The PDK used here is ASAP7 with modified .lib files: the timing, capacitance and power values were changed, while the .lef, .gds and wire RC files are unchanged. All results below are for the modified .lib, and differ from what the original PDK gives.

### config.mk
export PLATFORM = asap7
export DESIGN_NAME = ibuf
export DESIGN_NICKNAME = d
export VERILOG_FILES = /design/src/rtl/ibuf_pkg.sv /design/src/rtl/ibuf_bit_filter.sv /design/src/rtl/ibuf.sv
export SDC_FILE = /design/constraint.sdc
export NUM_CORES = 1
export LEC_CHECK = 0
export BUFFER_PORTS_ARGS = -buffer_cell BUFx4_ASAP7_75t_R
export CAP_MARGIN = 20
export CORE_AREA = 0.5 0.5 4.6 4.8
export CORNER = TC
export DETAILED_ROUTE_END_ITERATION = 8
export DIE_AREA = 0 0 5.1 5.3
export GPL_TIMING_DRIVEN = 0
export SLEW_MARGIN = 15
export SYNTH_ARGS = -nofsm -noshare
export SYNTH_HDL_FRONTEND = slang
export SYNTH_SLANG_ARGS = --single-unit
export TC_NLDM_LIB_FILES = /design/modified/asap7sc7p5t_AO_RVT_TT_nldm_211120.lib /design/modified/asap7sc7p5t_INVBUF_RVT_TT_nldm_220122.lib /design/modified/asap7sc7p5t_OA_RVT_TT_nldm_211120.lib /design/modified/asap7sc7p5t_SIMPLE_RVT_TT_nldm_211120.lib /design/modified/asap7sc7p5t_SEQ_RVT_TT_nldm_220123.lib
### constraint.sdc
# times in ps, capacitances in fF
create_clock -name osc -period 210 [get_ports osc]
set_clock_uncertainty 15 [all_clocks]
set_input_delay 42 -clock osc [delete_from_list [all_inputs] [get_ports osc]]
set_output_delay 42 -clock osc [all_outputs]
set_load 1 [all_outputs]
### src/rtl/ibuf_pkg.sv
// rtl/ibuf_pkg.sv - shared sizing helper for the ibuf input-conditioning block
package ibuf_pkg;

    // Counter width able to hold 0..filter_len, never narrower than one bit.
    function automatic int filter_cnt_width(input int filter_len);
        return (filter_len <= 1) ? 1 : $clog2(filter_len + 1);
    endfunction

endpackage

### src/rtl/ibuf_bit_filter.sv
// rtl/ibuf_bit_filter.sv - one-bit synchronizer, deglitch filter and edge strobes
module ibuf_bit_filter
    import ibuf_pkg::*;
#(
    parameter int   SYNC_STAGES = 2,
    parameter int   FILTER_LEN  = 4,
    parameter logic INIT        = 1'b0
) (
    input  logic osc,
    input  logic rst,
    input  logic i,
    output logic i_sync,
    output logic i_filt,
    output logic rise,
    output logic fall
);

    (* ASYNC_REG = "TRUE" *) logic [SYNC_STAGES-1:0] sync_q;
    logic filt_d;

    always_ff @(posedge osc) begin
        if (rst) begin
            sync_q <= {SYNC_STAGES{INIT}};
        end else begin
            sync_q <= {sync_q[SYNC_STAGES-2:0], i};
        end
    end

    assign i_sync = sync_q[SYNC_STAGES-1];

    generate
        if (FILTER_LEN == 0) begin : g_bypass
            assign i_filt = i_sync;
        end else begin : g_filter
            localparam int            CW   = filter_cnt_width(FILTER_LEN);
            localparam logic [CW-1:0] LAST = CW'(FILTER_LEN - 1);

            logic [CW-1:0] cnt;
            logic          filt_q;

            // Any edge where the input agrees with the output restarts the run.
            always_ff @(posedge osc) begin
                if (rst) begin
                    cnt    <= '0;
                    filt_q <= INIT;
                end else if (i_sync == filt_q) begin
                    cnt <= '0;
                end else if (cnt == LAST) begin
                    cnt    <= '0;
                    filt_q <= i_sync;
                end else begin
                    cnt <= cnt + 1'b1;
                end
            end

            assign i_filt = filt_q;
        end
    endgenerate

    always_ff @(posedge osc) begin
        if (rst) begin
            filt_d <= INIT;
        end else begin
            filt_d <= i_filt;
        end
    end

    assign rise = i_filt & ~filt_d;
    assign fall = ~i_filt & filt_d;

endmodule

### src/rtl/ibuf.sv
// rtl/ibuf.sv - input buffer with pass-through, synchronized, filtered and edge outputs
module ibuf #(
    parameter int   WIDTH       = 1,
    parameter int   SYNC_STAGES = 2,
    parameter int   FILTER_LEN  = 4,
    parameter logic INIT        = 1'b0
) (
    input  logic             osc,
    input  logic             rst,
    input  logic [WIDTH-1:0] I,
    output logic [WIDTH-1:0] O,
    output logic [WIDTH-1:0] I_sync,
    output logic [WIDTH-1:0] I_filt,
    output logic [WIDTH-1:0] rise,
    output logic [WIDTH-1:0] fall
);

    // Primitive buffer behaviour: no clock or reset in this path.
    assign O = I;

    for (genvar b = 0; b < WIDTH; b++) begin : g_bit
        ibuf_bit_filter #(
            .SYNC_STAGES (SYNC_STAGES),
            .FILTER_LEN  (FILTER_LEN),
            .INIT        (INIT)
        ) u_bit (
            .osc    (osc),
            .rst    (rst),
            .i      (I[b]),
            .i_sync (I_sync[b]),
            .i_filt (I_filt[b]),
            .rise   (rise[b]),
            .fall   (fall[b])
        );
    end

endmodule

### asap7_excerpts/config.mk
# Some lines of asap7/config.mk
# The design's config.mk overrides what is set with ?=.
export DONT_USE_CELLS          = *x1p*_ASAP7* *xp*_ASAP7*
export DONT_USE_CELLS          += SDF* ICG*
export MIN_ROUTING_LAYER       ?= M2
export MIN_CLK_ROUTING_LAYER   ?= M4
export MAX_ROUTING_LAYER       ?= M7
### asap7_excerpts/tech.lef
# Some lines of asap7/lef/asap7_tech_1x_201209.lef
LAYER M2
  TYPE ROUTING ;
  DIRECTION HORIZONTAL ;
  WIDTH 0.018 ;
  PITCH 0.045 0.036 ;
END M2
LAYER M3
  TYPE ROUTING ;
  DIRECTION VERTICAL ;
  PITCH 0.036 ;
  WIDTH 0.018 ;
END M3
LAYER M4
  TYPE ROUTING ;
  DIRECTION HORIZONTAL ;
  PITCH 0.048 ;
  WIDTH 0.024 ;
END M4
LAYER M5
  TYPE ROUTING ;
  DIRECTION VERTICAL ;
  PITCH 0.048 ;
  WIDTH 0.024 ;
END M5
LAYER M6
  TYPE ROUTING ;
  DIRECTION HORIZONTAL ;
  PITCH 0.064 ;
  WIDTH 0.032 ;
END M6
LAYER M7
  TYPE ROUTING ;
  DIRECTION VERTICAL ;
  PITCH 0.064 ;
  WIDTH 0.032 ;
  TYPE ROUTING ;
  DIRECTION VERTICAL ;
END M7
# Some lines of asap7/lef/asap7sc7p5t_28_R_1x_220121a.lef
SITE asap7sc7p5t
  CLASS CORE ;
  SIZE 0.054 BY 0.270 ;
END asap7sc7p5t
### asap7_excerpts/setRC.tcl
# Some lines of asap7/setRC.tcl
# kohm/um and fF/um, for estimates until the routed wires are extracted.
set_layer_rc -layer M2 -resistance 4.62311E-02 -capacitance 1.84542E-01
set_layer_rc -layer M3 -resistance 3.63251E-02 -capacitance 1.53955E-01
set_layer_rc -layer M4 -resistance 2.03083E-02 -capacitance 1.89434E-01
set_layer_rc -layer M5 -resistance 1.93005E-02 -capacitance 1.71593E-01
set_layer_rc -layer M6 -resistance 1.18619E-02 -capacitance 1.76146E-01
set_layer_rc -layer M7 -resistance 1.25311E-02 -capacitance 1.47030E-01
set_wire_rc -signal -resistance 3.23151E-02 -capacitance 1.73323E-01
set_wire_rc -clock -resistance 5.13971E-02 -capacitance 1.44549E-01
### asap7_excerpts/modified/cells.lib
/* modified .lib: these are not the original PDK's values */
/* An excerpt, not the whole library; the values are the modified ones that the flow read. It holds,
   for a selection of cell families, the type with the most total area after synthesis of run 1.
   Some cells of the worst setup path after synthesis of run 1 are included. Delay tables are given
   for some arcs of that path, cut to the rows and columns near its slews and loads. Of an arc's
   conditions, only those that set its delay on the path are kept. The other tables are samples, cut
   to their first index points. Units and nominal conditions, the same in each file, are given once.
   Everything else is left out. */
/* /design/modified/asap7sc7p5t_AO_RVT_TT_nldm_211120.lib (modified) */
library (asap7sc7p5t_AO_RVT_TT_nldm_211120) {
  delay_model : table_lookup;
  capacitive_load_unit (1,ff);
  leakage_power_unit : "1pW";
  time_unit : "1ps";
  voltage_unit : "1V";
  input_threshold_pct_fall : 50;
  input_threshold_pct_rise : 50;
  nom_voltage : 0.7;
  output_threshold_pct_fall : 50;
  output_threshold_pct_rise : 50;
  slew_lower_threshold_pct_fall : 10;
  slew_lower_threshold_pct_rise : 10;
  slew_upper_threshold_pct_fall : 90;
  slew_upper_threshold_pct_rise : 90;
  lu_table_template (delay_template_7x7_x1) {
    variable_1 : input_net_transition;
    variable_2 : total_output_net_capacitance;
  }
  cell (AO21x1_ASAP7_75t_R) {
    area : 0.08748;
    leakage_power () {
      value : 59.4532;
    }
    pin (Y) {
      direction : output;
      function : "(A1 * A2) + (B)";
      timing () {
        related_pin : "A1";
        timing_sense : positive_unate;
        timing_type : combinational;
        cell_rise (delay_template_7x7_x1) {
          index_1 ("5, 10");
          index_2 ("0.72, 1.44");
          values ( \
            "23.8965, 28.5867", \
            "25.4843, 30.1723" \
          );
        }
      }
    }
    pin (A1) {
      direction : input;
      capacitance : 0.656109;
    }
    pin (A2) {
      direction : input;
      capacitance : 0.672624;
    }
    pin (B) {
      direction : input;
      capacitance : 0.67347;
    }
  }
}
/* /design/modified/asap7sc7p5t_INVBUF_RVT_TT_nldm_220122.lib (modified) */
library (asap7sc7p5t_INVBUF_RVT_TT_nldm_211120) {
  lu_table_template (delay_template_7x7_x1) {
    variable_1 : input_net_transition;
    variable_2 : total_output_net_capacitance;
  }
  cell (BUFx2_ASAP7_75t_R) {
    area : 0.0729;
    leakage_power () {
      value : 76.3986;
    }
    pin (Y) {
      direction : output;
      function : "A";
      timing () {
        related_pin : "A";
        timing_sense : positive_unate;
        timing_type : combinational;
        cell_rise (delay_template_7x7_x1) {
          index_1 ("5, 10");
          index_2 ("1.44, 2.88, 5.76");
          values ( \
            "25.5373, 30.5371, 39.5468", \
            "28.2179, 33.1127, 42.2875" \
          );
        }
      }
    }
    pin (A) {
      direction : input;
      capacitance : 0.544965;
    }
  }
  cell (INVx1_ASAP7_75t_R) {
    area : 0.04374;
    leakage_power () {
      value : 26.6026;
    }
    pin (Y) {
      direction : output;
      function : "!A";
      timing () {
        related_pin : "A";
        timing_sense : negative_unate;
        timing_type : combinational;
        cell_rise (delay_template_7x7_x1) {
          index_1 ("5, 10");
          index_2 ("0.72, 1.44");
          values ( \
            "5.87108, 8.36506", \
            "7.39446, 9.87351" \
          );
        }
      }
    }
    pin (A) {
      direction : input;
      capacitance : 0.799707;
    }
  }
}
/* /design/modified/asap7sc7p5t_OA_RVT_TT_nldm_211120.lib (modified) */
library (asap7sc7p5t_OA_RVT_TT_nldm_211120) {
  lu_table_template (delay_template_7x7_x1) {
    variable_1 : input_net_transition;
    variable_2 : total_output_net_capacitance;
  }
  cell (OA211x2_ASAP7_75t_R) {
    area : 0.11664;
    leakage_power () {
      value : 76.0541;
    }
    pin (Y) {
      direction : output;
      function : "(A1 * B * C) + (A2 * B * C)";
      timing () {
        related_pin : "B";
        timing_sense : positive_unate;
        timing_type : combinational;
        when : "(A1 * !A2 * C)";
        cell_rise (delay_template_7x7_x1) {
          index_1 ("5, 10, 20");
          index_2 ("1.44, 2.88, 5.76");
          values ( \
            "30.9141, 35.6823, 43.6387", \
            "32.3835, 37.1468, 45.1076", \
            "35.1341, 39.8951, 47.848" \
          );
        }
      }
    }
    pin (A1) {
      direction : input;
      capacitance : 0.697972;
    }
    pin (A2) {
      direction : input;
      capacitance : 0.739178;
    }
    pin (B) {
      direction : input;
      capacitance : 0.563151;
    }
    pin (C) {
      direction : input;
      capacitance : 0.578369;
    }
  }
}
/* /design/modified/asap7sc7p5t_SIMPLE_RVT_TT_nldm_211120.lib (modified) */
library (asap7sc7p5t_SIMPLE_RVT_TT_nldm_211120) {
  lu_table_template (delay_template_7x7_x1) {
    variable_1 : input_net_transition;
    variable_2 : total_output_net_capacitance;
  }
  power_lut_template (power_template_7x7_x1) {
    variable_1 : input_transition_time;
    variable_2 : total_output_net_capacitance;
  }
  cell (AND2x2_ASAP7_75t_R) {
    area : 0.08748;
    leakage_power () {
      value : 71.8973;
    }
    pin (Y) {
      direction : output;
      function : "(A * B)";
      timing () {
        related_pin : "B";
        timing_sense : positive_unate;
        timing_type : combinational;
        cell_rise (delay_template_7x7_x1) {
          index_1 ("5, 10, 20");
          index_2 ("1.44, 2.88");
          values ( \
            "26.3669, 31.2796", \
            "28.6171, 33.5205", \
            "32.7625, 37.6297" \
          );
        }
      }
    }
    pin (A) {
      direction : input;
      capacitance : 0.565491;
    }
    pin (B) {
      direction : input;
      capacitance : 0.615797;
    }
  }
  cell (NOR2x1_ASAP7_75t_R) {
    area : 0.08748;
    leakage_power () {
      value : 41.0314;
    }
    pin (Y) {
      direction : output;
      function : "(!A * !B)";
      timing () {
        related_pin : "A";
        timing_sense : negative_unate;
        timing_type : combinational;
        cell_rise (delay_template_7x7_x1) {
          index_1 ("5, 10, 20");
          index_2 ("0.72, 1.44");
          values ( \
            "14.434, 18.7974", \
            "16.7724, 21.1703", \
            "20.4852, 25.3788" \
          );
        }
      }
      internal_power () {
        related_pin : "B";
        rise_power (power_template_7x7_x1) {
          index_1 ("5, 10, 20");
          index_2 ("0.72, 1.44, 2.88");
          values ( \
            "0.191588, 0.195343, 0.198041", \
            "0.185514, 0.191292, 0.192894", \
            "0.181343, 0.184422, 0.187842" \
          );
        }
      }
    }
    pin (A) {
      direction : input;
      capacitance : 1.53208;
    }
    pin (B) {
      direction : input;
      capacitance : 1.55629;
    }
  }
  cell (OR4x1_ASAP7_75t_R) {
    area : 0.10206;
    leakage_power () {
      value : 63.0671;
    }
    pin (Y) {
      direction : output;
      function : "(A) + (B) + (C) + (D)";
      timing () {
        related_pin : "A";
        timing_sense : positive_unate;
        timing_type : combinational;
        cell_rise (delay_template_7x7_x1) {
          index_1 ("5, 10");
          index_2 ("0.72, 1.44, 2.88");
          values ( \
            "14.7112, 18.0528, 24.3999", \
            "16.5586, 19.8844, 26.2374" \
          );
        }
      }
    }
    pin (A) {
      direction : input;
      capacitance : 0.912148;
    }
    pin (B) {
      direction : input;
      capacitance : 0.844338;
    }
    pin (C) {
      direction : input;
      capacitance : 0.838099;
    }
    pin (D) {
      direction : input;
      capacitance : 0.867865;
    }
  }
  cell (XOR2x2_ASAP7_75t_R) {
    area : 0.16038;
    leakage_power () {
      value : 114.862;
    }
    pin (Y) {
      direction : output;
      function : "(A * !B) + (!A * B)";
      timing () {
        related_pin : "A";
        timing_sense : negative_unate;
        timing_type : combinational;
        when : "B";
        cell_rise (delay_template_7x7_x1) {
          index_1 ("20, 40, 80");
          index_2 ("1.44, 2.88, 5.76");
          values ( \
            "42.6122, 46.9412, 54.428", \
            "48.5708, 52.943, 60.4354", \
            "57.1743, 61.5236, 69.0025" \
          );
        }
      }
      internal_power () {
        related_pin : "B";
        when : "!A";
        rise_power (power_template_7x7_x1) {
          index_1 ("5, 10, 20");
          index_2 ("1.44, 2.88");
          values ( \
            "0.194098, 0.200168", \
            "0.191351, 0.197756", \
            "0.188619, 0.194322" \
          );
        }
      }
    }
    pin (A) {
      direction : input;
      capacitance : 1.08659;
    }
    pin (B) {
      direction : input;
      capacitance : 1.147;
    }
  }
}
/* /design/modified/asap7sc7p5t_SEQ_RVT_TT_nldm_220123.lib (modified) */
library (asap7sc7p5t_SEQ_RVT_TT_nldm_220123) {
  lu_table_template (delay_template_7x7) {
    variable_1 : input_net_transition;
    variable_2 : total_output_net_capacitance;
  }
  power_lut_template (passive_power_template_7x1) {
    variable_1 : input_transition_time;
  }
  cell (DFFHQNx1_ASAP7_75t_R) {
    area : 0.2916;
    leakage_power () {
      value : 149.329;
    }
    pin (QN) {
      direction : output;
      function : "IQN";
      timing () {
        related_pin : "CLK";
        timing_sense : non_unate;
        timing_type : rising_edge;
        cell_fall (delay_template_7x7) {
          index_1 ("5, 10, 20");
          index_2 ("1.44, 2.88, 5.76");
          values ( \
            "58.7298, 68.3761, 82.7906", \
            "60.7451, 70.3924, 84.8074", \
            "64.5417, 74.187, 88.6056" \
          );
        }
      }
    }
    pin (CLK) {
      direction : input;
      capacitance : 0.645641;
      internal_power () {
        when : "(!D * !QN)";
        fall_power (passive_power_template_7x1) {
          index_1 ("5, 10");
          values ( \
            "0.482023, 0.47914" \
          );
        }
      }
    }
    pin (D) {
      direction : input;
      capacitance : 0.759998;
    }
    ff (IQN,IQNN) {
      clocked_on : "CLK";
      next_state : "!D";
    }
  }
}
The following results are with the modified .lib, not the original.
[Word level (Yosys, flattened, before mapping)]
Index checks and enable logic that the tools add are counted.
Storage, ports and cells
  bits in registers: 7
  bits of input ports: 3
  output and inout port bits: 5
  word-level logic and storage cells: 14
Operators by class
  reductions and logical operators: 2
  add/sub/neg operators: 1
  bitwise gates (word level): 5
  equal/unequal tests: 2
Operator list (count)
  adder 3 x 1 -> 3 bit, second input constant: 1
  equality test 3 x 2 -> 1 bit, second input constant: 1
  inverter 1 bit: 3
  OR reduction 3 bit: 1
  AND 1 bit: 2
  AND reduction 2 bit: 1
  equality test 1 bit: 1

[Depth between registers and ports, before layout]
Gate-level depths: netlist of run 1.
  depth in word-level cells: 3
  mapped depth: 3
  depth with buffers taken out: 3

[By module]
Synthesis of run 1 repeated with hierarchy kept, for this count alone.
Second synthesis, totals
  cells, all modules: 28
  area total of the unflattened synthesis: 4.039 um2
Modules (own cells, without submodules)
  ibuf_bit_filter: area an instance 3.966 um2, cells an instance 27, times used 1, seq. area each 2.041 um2
  ibuf: area an instance 0.073 um2, cells an instance 1, times used 1, seq. area each 0.000 um2

[Least setup slack after synthesis of run 1]
OpenSTA, ideal clock, no wires.
  kind: register to register
  start point: reg g_bit[0].u_bit.g_filter.filt_q
  end point: reg g_bit[0].u_bit.g_filter.cnt[2]
  setup time: 24.1 ps
  clock period less this slack: 218.3 ps
  buffers on the path: 0
  path slack: -8.3 ps
  arrival time: 179.3 ps
  stages on the path, launching flop included: 4
  required time: 170.9 ps
  cell sequence: DFFHQNx1 -> XOR2x2 -> AND2x2 -> OA211x2
Between the ends
  word-level cells in the longest chain between the ends: 2
RTL lines
  from (decl): RTL line ibuf_bit_filter.sv:39  | logic filt_q;
  from (signal assigned): RTL line ibuf_bit_filter.sv:50  | filt_q <= i_sync;
  equality test 1 bit: RTL line ibuf_bit_filter.sv:46  | end else if (i_sync == filt_q) begin
  OR reduction 3 bit (no line)
  to (signal assigned): RTL line ibuf_bit_filter.sv:52  | cnt <= cnt + 1'b1;
  to (decl): RTL line ibuf_bit_filter.sv:38  | logic [CW-1:0] cnt;
No other way between the ends.
A chain may end at the register's enable or synchronous reset.

[Worst setup path after layout of run 1]
  start point: reg g_bit[0].u_bit.g_filter.filt_q
  end point: out rise
Between the ends
  word-level cells in the longest chain between the ends: 1
RTL lines
  AND 1 bit: RTL line ibuf_bit_filter.sv:68  | assign rise = i_filt & ~filt_d;
  to (decl): RTL line ibuf.sv:14  | output logic [WIDTH-1:0] rise,
No other way between the ends.

[Use of the excerpt's cells after synthesis of run 1]
Instances and area
  DFFHQNx1: count 7, area 2.041 um2
  NOR2x1: count 4, area 0.350 um2
  XOR2x2: count 2, area 0.321 um2
  AND2x2: count 3, area 0.262 um2
  INVx1: count 4, area 0.175 um2
  OA211x2: count 1, area 0.117 um2
  OR4x1: count 1, area 0.102 um2
  AO21x1: count 1, area 0.087 um2
  BUFx2: count 1, area 0.073 um2
  types not in the excerpt (2): count 3, area 0.277 um2
  total: count 27, area 3.805 um2

[Worst setup path after synthesis of run 1, arc by arc]
OpenSTA, ideal clock, no wires.
Launch
  kind: register to register
  clock arrival at the launching flip-flop: 0.0 ps
Arc by arc
  DFFHQNx1: arc CLK -> QN, edges rise -> fall, slew at the input 0.0 ps, load 3.42 fF, cell delay 69.1 ps
  XOR2x2: arc A -> Y, edges fall -> rise, slew at the input 44.5 ps, load 1.91 fF, cell delay 51.0 ps
  AND2x2: arc B -> Y, edges rise -> rise, slew at the input 17.5 ps, load 0.56 fF, cell delay 28.7 ps
  OA211x2: arc B -> Y, edges rise -> rise, slew at the input 11.4 ps, load 0.76 fF, cell delay 30.5 ps
End of the path
  arrival time: 179.3 ps
  required time: 170.9 ps
  path slack: -8.3 ps

The following results are with the modified .lib, not the original.
==> results of run 1 <==
area by class of cell:
class,instances,area [µm²],share of cell area
Multi-Input combinational cell,15,1.52,0.235
Clock buffer,4,0.335,0.0519
Timing Repair Buffer,14,1.43,0.221
Buffer,1,0.0729,0.0113
Tap cell,30,0.875,0.135
Sequential cell,7,2.04,0.316
Inverter,4,0.190,0.0293
cells by family (layout without fill, tap and decap cells):
logic type | count (synthesis) | after routing | share of synthesized area
AND/OR/NAND/NOR | 11 | 11 | 0.261
flip-flops | 7 | 7 | 0.536
XOR/XNOR | 2 | 2 | 0.0843
buffers and inverters | 5 | 23 | 0.0651
AO/OA/AOI/OAI | 2 | 2 | 0.0536
flip-flops by register name, indices dropped and copies added, names as in the netlist:
register,flops
g_bit.u_bit.g_filter.cnt,3
g_bit.u_bit.sync_q,2
g_bit.u_bit.filt_d,1
g_bit.u_bit.i_filt,1
per-stage QoR:
step | std cells | total power (W) | hold slack [ps]
final | 75 | 0.0000980 | 10.1
after detailed placement | 64 | 0.0000415 | 55.0
after CTS | 75 | 0.0000987 | 9.31
after floorplan | 27 | 0.0000380 | 25.6
after global placement | 64 | 0.0000415 | 54.7
after global routing | 75 | 0.000101 | 6.50
power by group:
part	internal, W	leakage [nW]	switching, W
registers	0.0000334	1.01	0.000000613
clock network	0.0000385	0.201	0.0000175
logic	0.00000554	2.51	0.00000248
worst max path at each step:
stage / cells after the start / slack [ps] / from / to
final: 3 / -56 / g_bit[0].u_bit.i_filt / rise
after global routing: 3 / -65 / g_bit[0].u_bit.i_filt / rise
after CTS: 3 / -57 / g_bit[0].u_bit.i_filt / rise
after detailed placement: 3 / -22 / g_bit[0].u_bit.i_filt / rise
after global placement: 3 / -19 / g_bit[0].u_bit.i_filt / rise
after floorplan: 3 / -8 / g_bit[0].u_bit.i_filt / g_bit[0].u_bit.g_filter.cnt[2]
layout by cell type, fill, tap and decap left out:
cell / n
NOR2x1: 4
AND3x1: 2
XOR2x2: 2
OR4x1: 1
AO21x1: 1
BUFx2: 5
AND2x2: 3
DFFHQNx1: 7
OA211x2: 1
BUFx6f: 2
BUFx4f: 2
INVx2: 1
BUFx5: 1
BUFx4: 3
INVx1: 3
AND3x2: 1
BUFx3: 6
routing by layer:
metal,part of all wire,GRT usage,up-vias
M1,-,-,119
M2,0.40,0.0603,127
M3,0.42,0.0465,16
M4,0.096,0.0230,5
M5,0.038,0.0349,0
M6,0,0,0
M7,0,0,-
worst max-delay path, delay by kind of cell (launching register included):
| family | cells | cell delay, ps |
|---|---|---|
| simple gates | 1 | 34 |
| buf+inv | 2 | 42 |
| flops | 1 | 73 |
timing repair:
item,in CTS,in global routing
pin swaps,3,0
endpoints found under the hold margin,2,0
setup endpoints to repair,6,8
resized for setup,7,0
setup buffers,6,0
hold buffers,1,0
==> results.ini, run 1 <==
[run_status]
outcome=finished with violations
violations=setup timing

[worst_setup_path]
critPathRequiredTime_ps=153
worstSetupPathType=reg2out
slowest_stage=DFFHQNx1
end_kind=primary output
reg2reg_depth=4
r2r_slack_ps=-35
max_stage_delay_ps=73
critPathLaunchType=flop
cp_max_fo=4
worstReg2RegEnd=g_bit[0].u_bit.g_filter.cnt[2]
reg2reg_from=g_bit[0].u_bit.i_filt
worstPathArrival_ps=209
crit_path_cell_trace=INVx2, AND2x2, BUFx6f

[power_and_ir_drop]
p_leak_nw=3.72
vdd_drop_max_mv=2.72
power.density_nw_per_um2=15200

[route]
wl_m4_um=5
ant_nets=0
vias=267
drt_iter0_drc=1
drt_pass1_iterations=2
wl_m2_um=21
wirelength_um=52
drc=0
wl_per_cell_um=0.693
via_per_inst=3.56
dr_wl_m3_um=22

[grt]
grt_max_degree=6
track_usage=0.0323
grt_pass1_vias=247
grt_pass1_wl_um=88
grt_overflow=0

[yosys]
synth_area_leaders=DFFHQNx1, NOR2x1, XOR2x2
synthesis.nets=30
yosysMostFrequentCell=DFFHQNx1
ys_warn_count=1
synth_top_area_frac=0.536
async_reset_ff_frac=0
synthCells=27
synth_cell_type_count=11
synth_commonest_cells=DFFHQNx1, INVx1, NOR2x1, AND2x2
yosys.area.top_type=DFFHQNx1
syn_area_um2=3.81
yosys_most_used_dff=DFFHQNx1
synth_seq_cells=7
synth-seq-area-share=0.536
avgSynthCellArea_um2=0.141

[place]
place_ws_ps=-21.5
dp_hpwl_um=37.8
numPortBuffers=7
placed_cell_area_um2=5.39
place.gp.congestion=0.476

[floorplan]
die_h_um=5.30
io_pins=8
die_x_um=5.10
start_util=0.232
die_area_um2=27.0
rows=15
core_area_um2=16.4

[hold_path]
holdPathEnd=g_bit[0].u_bit.sync_q[0]
hold_path.startpoint=I
hold_path_depth=2
hp-class=in2reg

[clock_network]
htree_levels=1
clock_path_buffers=2
root_buffer=BUFx2
cts_tree=done
clk_pin_slew_ps=26
worstSkewPairLatency_ps=60
numCtsBuffers=3
clock-sinks=7

[timing]
setup-tns-final_ps=-221
fin_crit_ps=266
worstMarginPinSlew_ps=61.4
max-slew-margin-rel=0.808
period_share=1.27
hold_violations=0
finalMaxSlewViolations=0
rsz0062_at_grt=true
fmax_mhz=3760
worst_slack_ps=-56.0
setup_viol=8

[cells_and_area]
syn_to_final_growth_pct=69.7
final_core_util=0.394
diodes=0
fin_nets=49
fillCellCount=101
drive_above_1_share=0.600
postLayoutCellArea_um2=6.46

[flow_run]
drv_cap=0

Power figures use the tool's default switching activity.
==> inputs of run 2 (changes only) <==
- TNS_END_PERCENT: unset -> 30
The following results are with the modified .lib, not the original.
==> run 2 against run 1 <==
- the flow still finishes with violations (setup timing)
- hold slack worse by 0.55 ps
- core utilization is 2.2 points lower
- non-clock buffer count is 4 lower
- routed wire length is 5.8% lower
- count of clock-buffer cells in the layout stayed put
==> results.ini, run 2 (synthesis gave the netlist of run 1 again) <==
[run_status]
outcome=finished with violations
violations=setup timing

[clock_network]
numCtsBuffers=3
clk_pin_slew_ps=27
htree_levels=1
clock-sinks=7
root_buffer=BUFx2
clock_path_buffers=2
cts_tree=done
worstSkewPairLatency_ps=60

[power_and_ir_drop]
p_sw_w=0.0000203
internal_power_w=0.0000765
p_leak_nw=3.31
p_comb_frac=0.069
clockPowerShare=0.578
power_w=0.0000968
vdd_drop_max_mv=2.17
switching_share=0.210
power.density_nw_per_um2=15900
seq_power_share=0.353

[place]
dp_hpwl_um=37.8
place.gp.congestion=0.485
numPortBuffers=7
place_ws_ps=-21.6

[cells_and_area]
drive_above_1_share=0.561
largest_reg_flops=3
diodes=0
final_common_cell=DFFHQNx1
syn_to_final_growth_pct=60.2
largest_register=g_bit.u_bit.g_filter.cnt
fin_nets=45
layout_common_cells=DFFHQNx1, BUFx2, INVx1, NOR2x1, BUFx4
fillCellCount=83
reg_top3=g_bit.u_bit.g_filter.cnt: 3 flops, g_bit.u_bit.sync_q: 2 flops

[timing]
finalMaxSlewViolations=0
setup_viol=8
fin_crit_ps=268
period_share=1.27
worstMarginPinSlew_ps=61.2
worst_slack_ps=-57.7
fmax_mhz=3740
hold_violations=0
max-slew-margin-rel=0.809
rsz0062_at_grt=true

[worst_setup_path]
worstSetupPathType=reg2out
crit_start=g_bit[0].u_bit.i_filt
cp_max_fo=4
endpoint=rise
end_kind=primary output
critPathRequiredTime_ps=153
worstReg2RegEnd=g_bit[0].u_bit.g_filter.cnt[2]
worstPathArrival_ps=211
critPathLaunchType=flop
reg2reg_from=g_bit[0].u_bit.i_filt
reg2reg_depth=4
r2r_slack_ps=-32

[route]
drt_pass1_iterations=1
via_per_inst=3.55
wl_per_cell_um=0.690
drc=0
vias=252
wirelength_um=49
ant_nets=0
drt_iter0_drc=0

[floorplan]
core_area_um2=16.4
io_pins=8
rows=15
start_util=0.232
die_x_um=5.10
die_h_um=5.30
die_area_um2=27.0

[hold_path]
hp-class=in2reg

[grt]
grt_max_degree=6
track_usage=0.0320
grt_overflow=0
grt_pass1_wl_um=92
grt_pass1_vias=259

[flow_run]
drv_cap=0

## run 2: changes by cell type in the layout (fill, tap and decap cells not counted), sizes merged
cell	delta
BUF	-4
## run 2: worst max-delay path, stage by stage, from the launching register on
cell	delay (ps)
DFFHQNx1	68
INVx1	20
AND2x2	36
BUFx6f	26
## run 2: worst min path at each step
stage                             startpoint                  endpoint  slack, ps  depth (start not counted)
finish                                     I  g_bit[0].u_bit.sync_q[0]         10                          2
global route                               I  g_bit[0].u_bit.sync_q[0]          7                          2
CTS                                        I  g_bit[0].u_bit.sync_q[0]          9                          2
detailed placement  g_bit[0].u_bit.sync_q[0]  g_bit[0].u_bit.sync_q[1]         55                          1
global placement    g_bit[0].u_bit.sync_q[0]  g_bit[0].u_bit.sync_q[1]         55                          1
floorplan                                rst     g_bit[0].u_bit.filt_d         26                          1
## run 2: power groups by stage
| stage | Clock, W | Combinational (W) | Sequential, W |
|---|---|---|---|
| CTS | 0.0000566 | 0.00000672 | 0.0000341 |
| global route | 0.0000585 | 0.00000688 | 0.0000342 |
| floorplan | 0 | 0.00000254 | 0.0000355 |
| detailed placement | 0 | 0.00000596 | 0.0000356 |
| finish | 0.0000559 | 0.00000665 | 0.0000342 |
| global placement | 0 | 0.00000592 | 0.0000355 |
## run 2: per-stage QoR
stage          setup TNS [ps]  hold slack (ps)   util  instance area, µm²  std cells
2_1_floorplan           -12.9             25.6      -                3.81         27
3_3_place_gp            -60.6             54.6  0.329                5.39         64
3_5_place_dp            -66.4             54.9  0.329                5.39         64
4_1_cts                  -242             9.09  0.371                6.08         71
5_1_grt                  -297             6.99  0.372                6.09         71
6_report                 -236             9.51  0.372                6.09         71
## run 2: cell type report
class | instances | area (µm²) | area share
inverter | 4 | 0.175 | 0.0287
sequential | 7 | 2.06 | 0.337
tap | 30 | 0.875 | 0.144
multi-input combinational | 15 | 1.52 | 0.249
timing repair buffer | 10 | 1.06 | 0.175
clock buffer | 4 | 0.335 | 0.0550
buffer | 1 | 0.0729 | 0.0120
## run 2: what timing repair did
action                                 CTS  global route
endpoints found under the hold margin    2             0
gates resized for setup                  5             1
hold buffers                             1             0
pin swaps                                4             0
setup buffers                            2             0
setup endpoints to repair                6             8
## run 2: per-layer routing
metal	wire, µm	GRT usage	part of all wire
M2	21	0.0667	0.43
M3	20	0.0453	0.41
M4	4	0.0212	0.082
M5	2	0.0300	0.041
M6	0	0	0
M7	0	0	0
==> inputs of run 3 (changes only) <==
- ABC_AREA: unset -> 1
- BUFFER_PORTS_ARGS: -buffer_cell BUFx4_ASAP7_75t_R -> unset
- DONT_BUFFER_PORTS: unset -> 1
The following results are with the modified .lib, not the original.
==> run 3 against run 2 <==
- the run still ends with setup timing unresolved
- register-to-register slack improved by 10 ps
- via count decreased by 9.1%
- routed wire length decreased by 4.1%
- synthesized area increased by 1.6%
- sequential power about the same
- core utilization decreased by 2.9 points
- synthesized cell count increased by 3.7%
- flip-flop and latch count unchanged
- sequential share of layout area increased by 2.6 points
- critical endpoint unchanged
- largest cell class unchanged
==> results.ini, run 3 <==
[place]
numPortBuffers=0
dp.cells=58
place.gp.congestion=0.473
dp_hpwl_um=35.7

[cells_and_area]
fin_nets=43
drive_above_1_share=0.487
final_common_cell=BUFx2
regArea_um2=2.04
syn_to_final_growth_pct=45.3
layout_common_cells=BUFx2, DFFHQNx1, INVx1
reg_top3=g_bit.u_bit.g_filter.cnt: 3 flops, g_bit.u_bit.sync_q: 2 flops
multi_input_area_um2=1.53
largest_reg_flops=3
fillCellCount=93
finalNonFillerCells=69
diodes=0
largest_register=g_bit.u_bit.g_filter.cnt

[floorplan]
die_x_um=5.10
io_pins=8
die_h_um=5.30
rows=15
die_area_um2=27.0
core_area_um2=16.4
start_util=0.236

[yosys]
ys_warn_count=1
avgSynthCellArea_um2=0.138
async_reset_ff_frac=0
synth_cell_type_count=13
synth_seq_cells=7
yosys_most_used_dff=DFFHQNx1
yosysMostFrequentCell=DFFHQNx1
yosys.area.top_type=DFFHQNx1
synthesis.nets=31
synth-seq-area-share=0.528
synth_area_leaders=DFFHQNx1, NOR2x1, AND4x2
synth_commonest_cells=DFFHQNx1, INVx1, NOR2x1
synth_top_area_frac=0.528
synthCells=28
syn_area_um2=3.86

[timing]
hold_violations=0
worstMarginPinSlew_ps=50.6
finalMaxSlewViolations=0
setup-tns-final_ps=-116
fin_crit_ps=241
setup_viol=7
max-slew-margin-rel=0.842
period_share=1.15
fmax_mhz=4150
rsz0062_at_grt=true
worst_slack_ps=-30.9

[power_and_ir_drop]
vdd_drop_max_mv=2.47
power.density_nw_per_um2=17100
p_leak_nw=2.63

[clock_network]
numCtsBuffers=3
worstSkewPairLatency_ps=60
ctsResizeCount=0
clk_pin_slew_ps=27
root_buffer=BUFx2
clock_path_buffers=2
htree_levels=1
clock-sinks=7
cts_tree=done

[hold_path]
hp-class=in2reg

[run_status]
outcome=finished with violations
violations=setup timing

[route]
ant_nets=0
drt_iter0_drc=0
wl_per_cell_um=0.681
drt_pass1_iterations=1
vias=229
via_per_inst=3.32
drc=0
wirelength_um=47

[worst_setup_path]
reg2reg_depth=3
r2r_slack_ps=-22
cp_max_fo=3
critPathLaunchType=flop
reg2reg_from=g_bit[0].u_bit.i_filt
crit_start=g_bit[0].u_bit.i_filt
worstPathArrival_ps=184
end_kind=primary output
worstSetupPathType=reg2out
critPathRequiredTime_ps=153
endpoint=rise
worstReg2RegEnd=g_bit[0].u_bit.g_filter.cnt[1]

[grt]
grt_pass1_wl_um=87
grt_overflow=0
track_usage=0.0299
grt_max_degree=6
grt_pass1_vias=236

[flow_run]
drv_cap=0

-- run 3: changes by cell type in the layout (fill, tap and decap cells not counted), moves of 2 or more --
cell / delta
BUFx2: +4
BUFx4: -4
AND4x2: +2
BUFx6f: -2
NAND2x1: +2
-- run 3: power breakdown --
part | leakage (nW) | internal, W | switching, W
combinational | 1.42 | 0.00000311 | 0.00000261
sequential | 1.01 | 0.0000334 | 0.000000600
clock | 0.201 | 0.0000385 | 0.0000176
total | 2.63 | 0.0000751 | 0.0000208
-- run 3: area by class of cell --
cell class | count | area share
plain buffers | 1 | 0.0130
inverters | 5 | 0.0390
repair buffers | 7 | 0.0961
flip-flops and latches | 7 | 0.364
multi-input cells | 15 | 0.273
well taps | 30 | 0.156
clock buffers | 4 | 0.0597
-- run 3: stage by stage --
| step | power, W | instance area [µm²] | hold WS [ps] | worst slack (ps) | util |
|---|---|---|---|---|---|
| floorplan | 0.0000384 | 3.86 | 25.6 | -6.25 | - |
| global placement | 0.0000387 | 4.74 | 26.3 | -10.2 | 0.289 |
| detailed placement | 0.0000387 | 4.74 | 26.5 | -10.4 | 0.289 |
| CTS | 0.0000964 | 5.53 | 20.0 | -31.7 | 0.337 |
| global route | 0.0000977 | 5.61 | 19.4 | -39.8 | 0.342 |
| finish | 0.0000959 | 5.61 | 19.2 | -30.9 | 0.342 |
-- run 3: logic make-up after synthesis --
| group | count (synthesis) | share of synthesized area |
|---|---|---|
| flops | 7 | 0.528 |
| compound gates | 1 | 0.0302 |
| buf+inv | 6 | 0.0755 |
| xor+xnor | 1 | 0.0415 |
| simple gates | 13 | 0.325 |
-- run 3: worst max-delay path: stages, from the launching register on --
cell      delay, ps
DFFHQNx1         69
INVx1            19
AND2x2           36
-- run 3: how the worst min path moves through the flow --
| stage | cells past startpoint | startpoint | endpoint |
|---|---|---|---|
| 3_3_place_gp | 1 | rst | g_bit[0].u_bit.filt_d |
| 2_1_floorplan | 1 | rst | g_bit[0].u_bit.filt_d |
| 3_5_place_dp | 1 | rst | g_bit[0].u_bit.sync_q[1] |
| 5_1_grt | 3 | rst | g_bit[0].u_bit.filt_d |
| 6_report | 3 | rst | g_bit[0].u_bit.filt_d |
| 4_1_cts | 3 | rst | g_bit[0].u_bit.filt_d |
-- run 3: metal layers --
layer | track usage | wire (µm) | vias up
M6 | 0 | 0 | 0
M3 | 0.0404 | 19 | 14
M1 | - | - | 106
M2 | 0.0618 | 18 | 106
M4 | 0.0372 | 9 | 3
M5 | 0.0150 | 1 | 0
M7 | 0 | 0 | -
-- run 3: repair_timing --
action	4_1_cts	5_1_grt
setup buffers	1	1
endpoints found under the hold margin	7	0
pin swaps	1	0
setup endpoints to repair	8	8
hold buffers	5	0
gates cloned	0	0
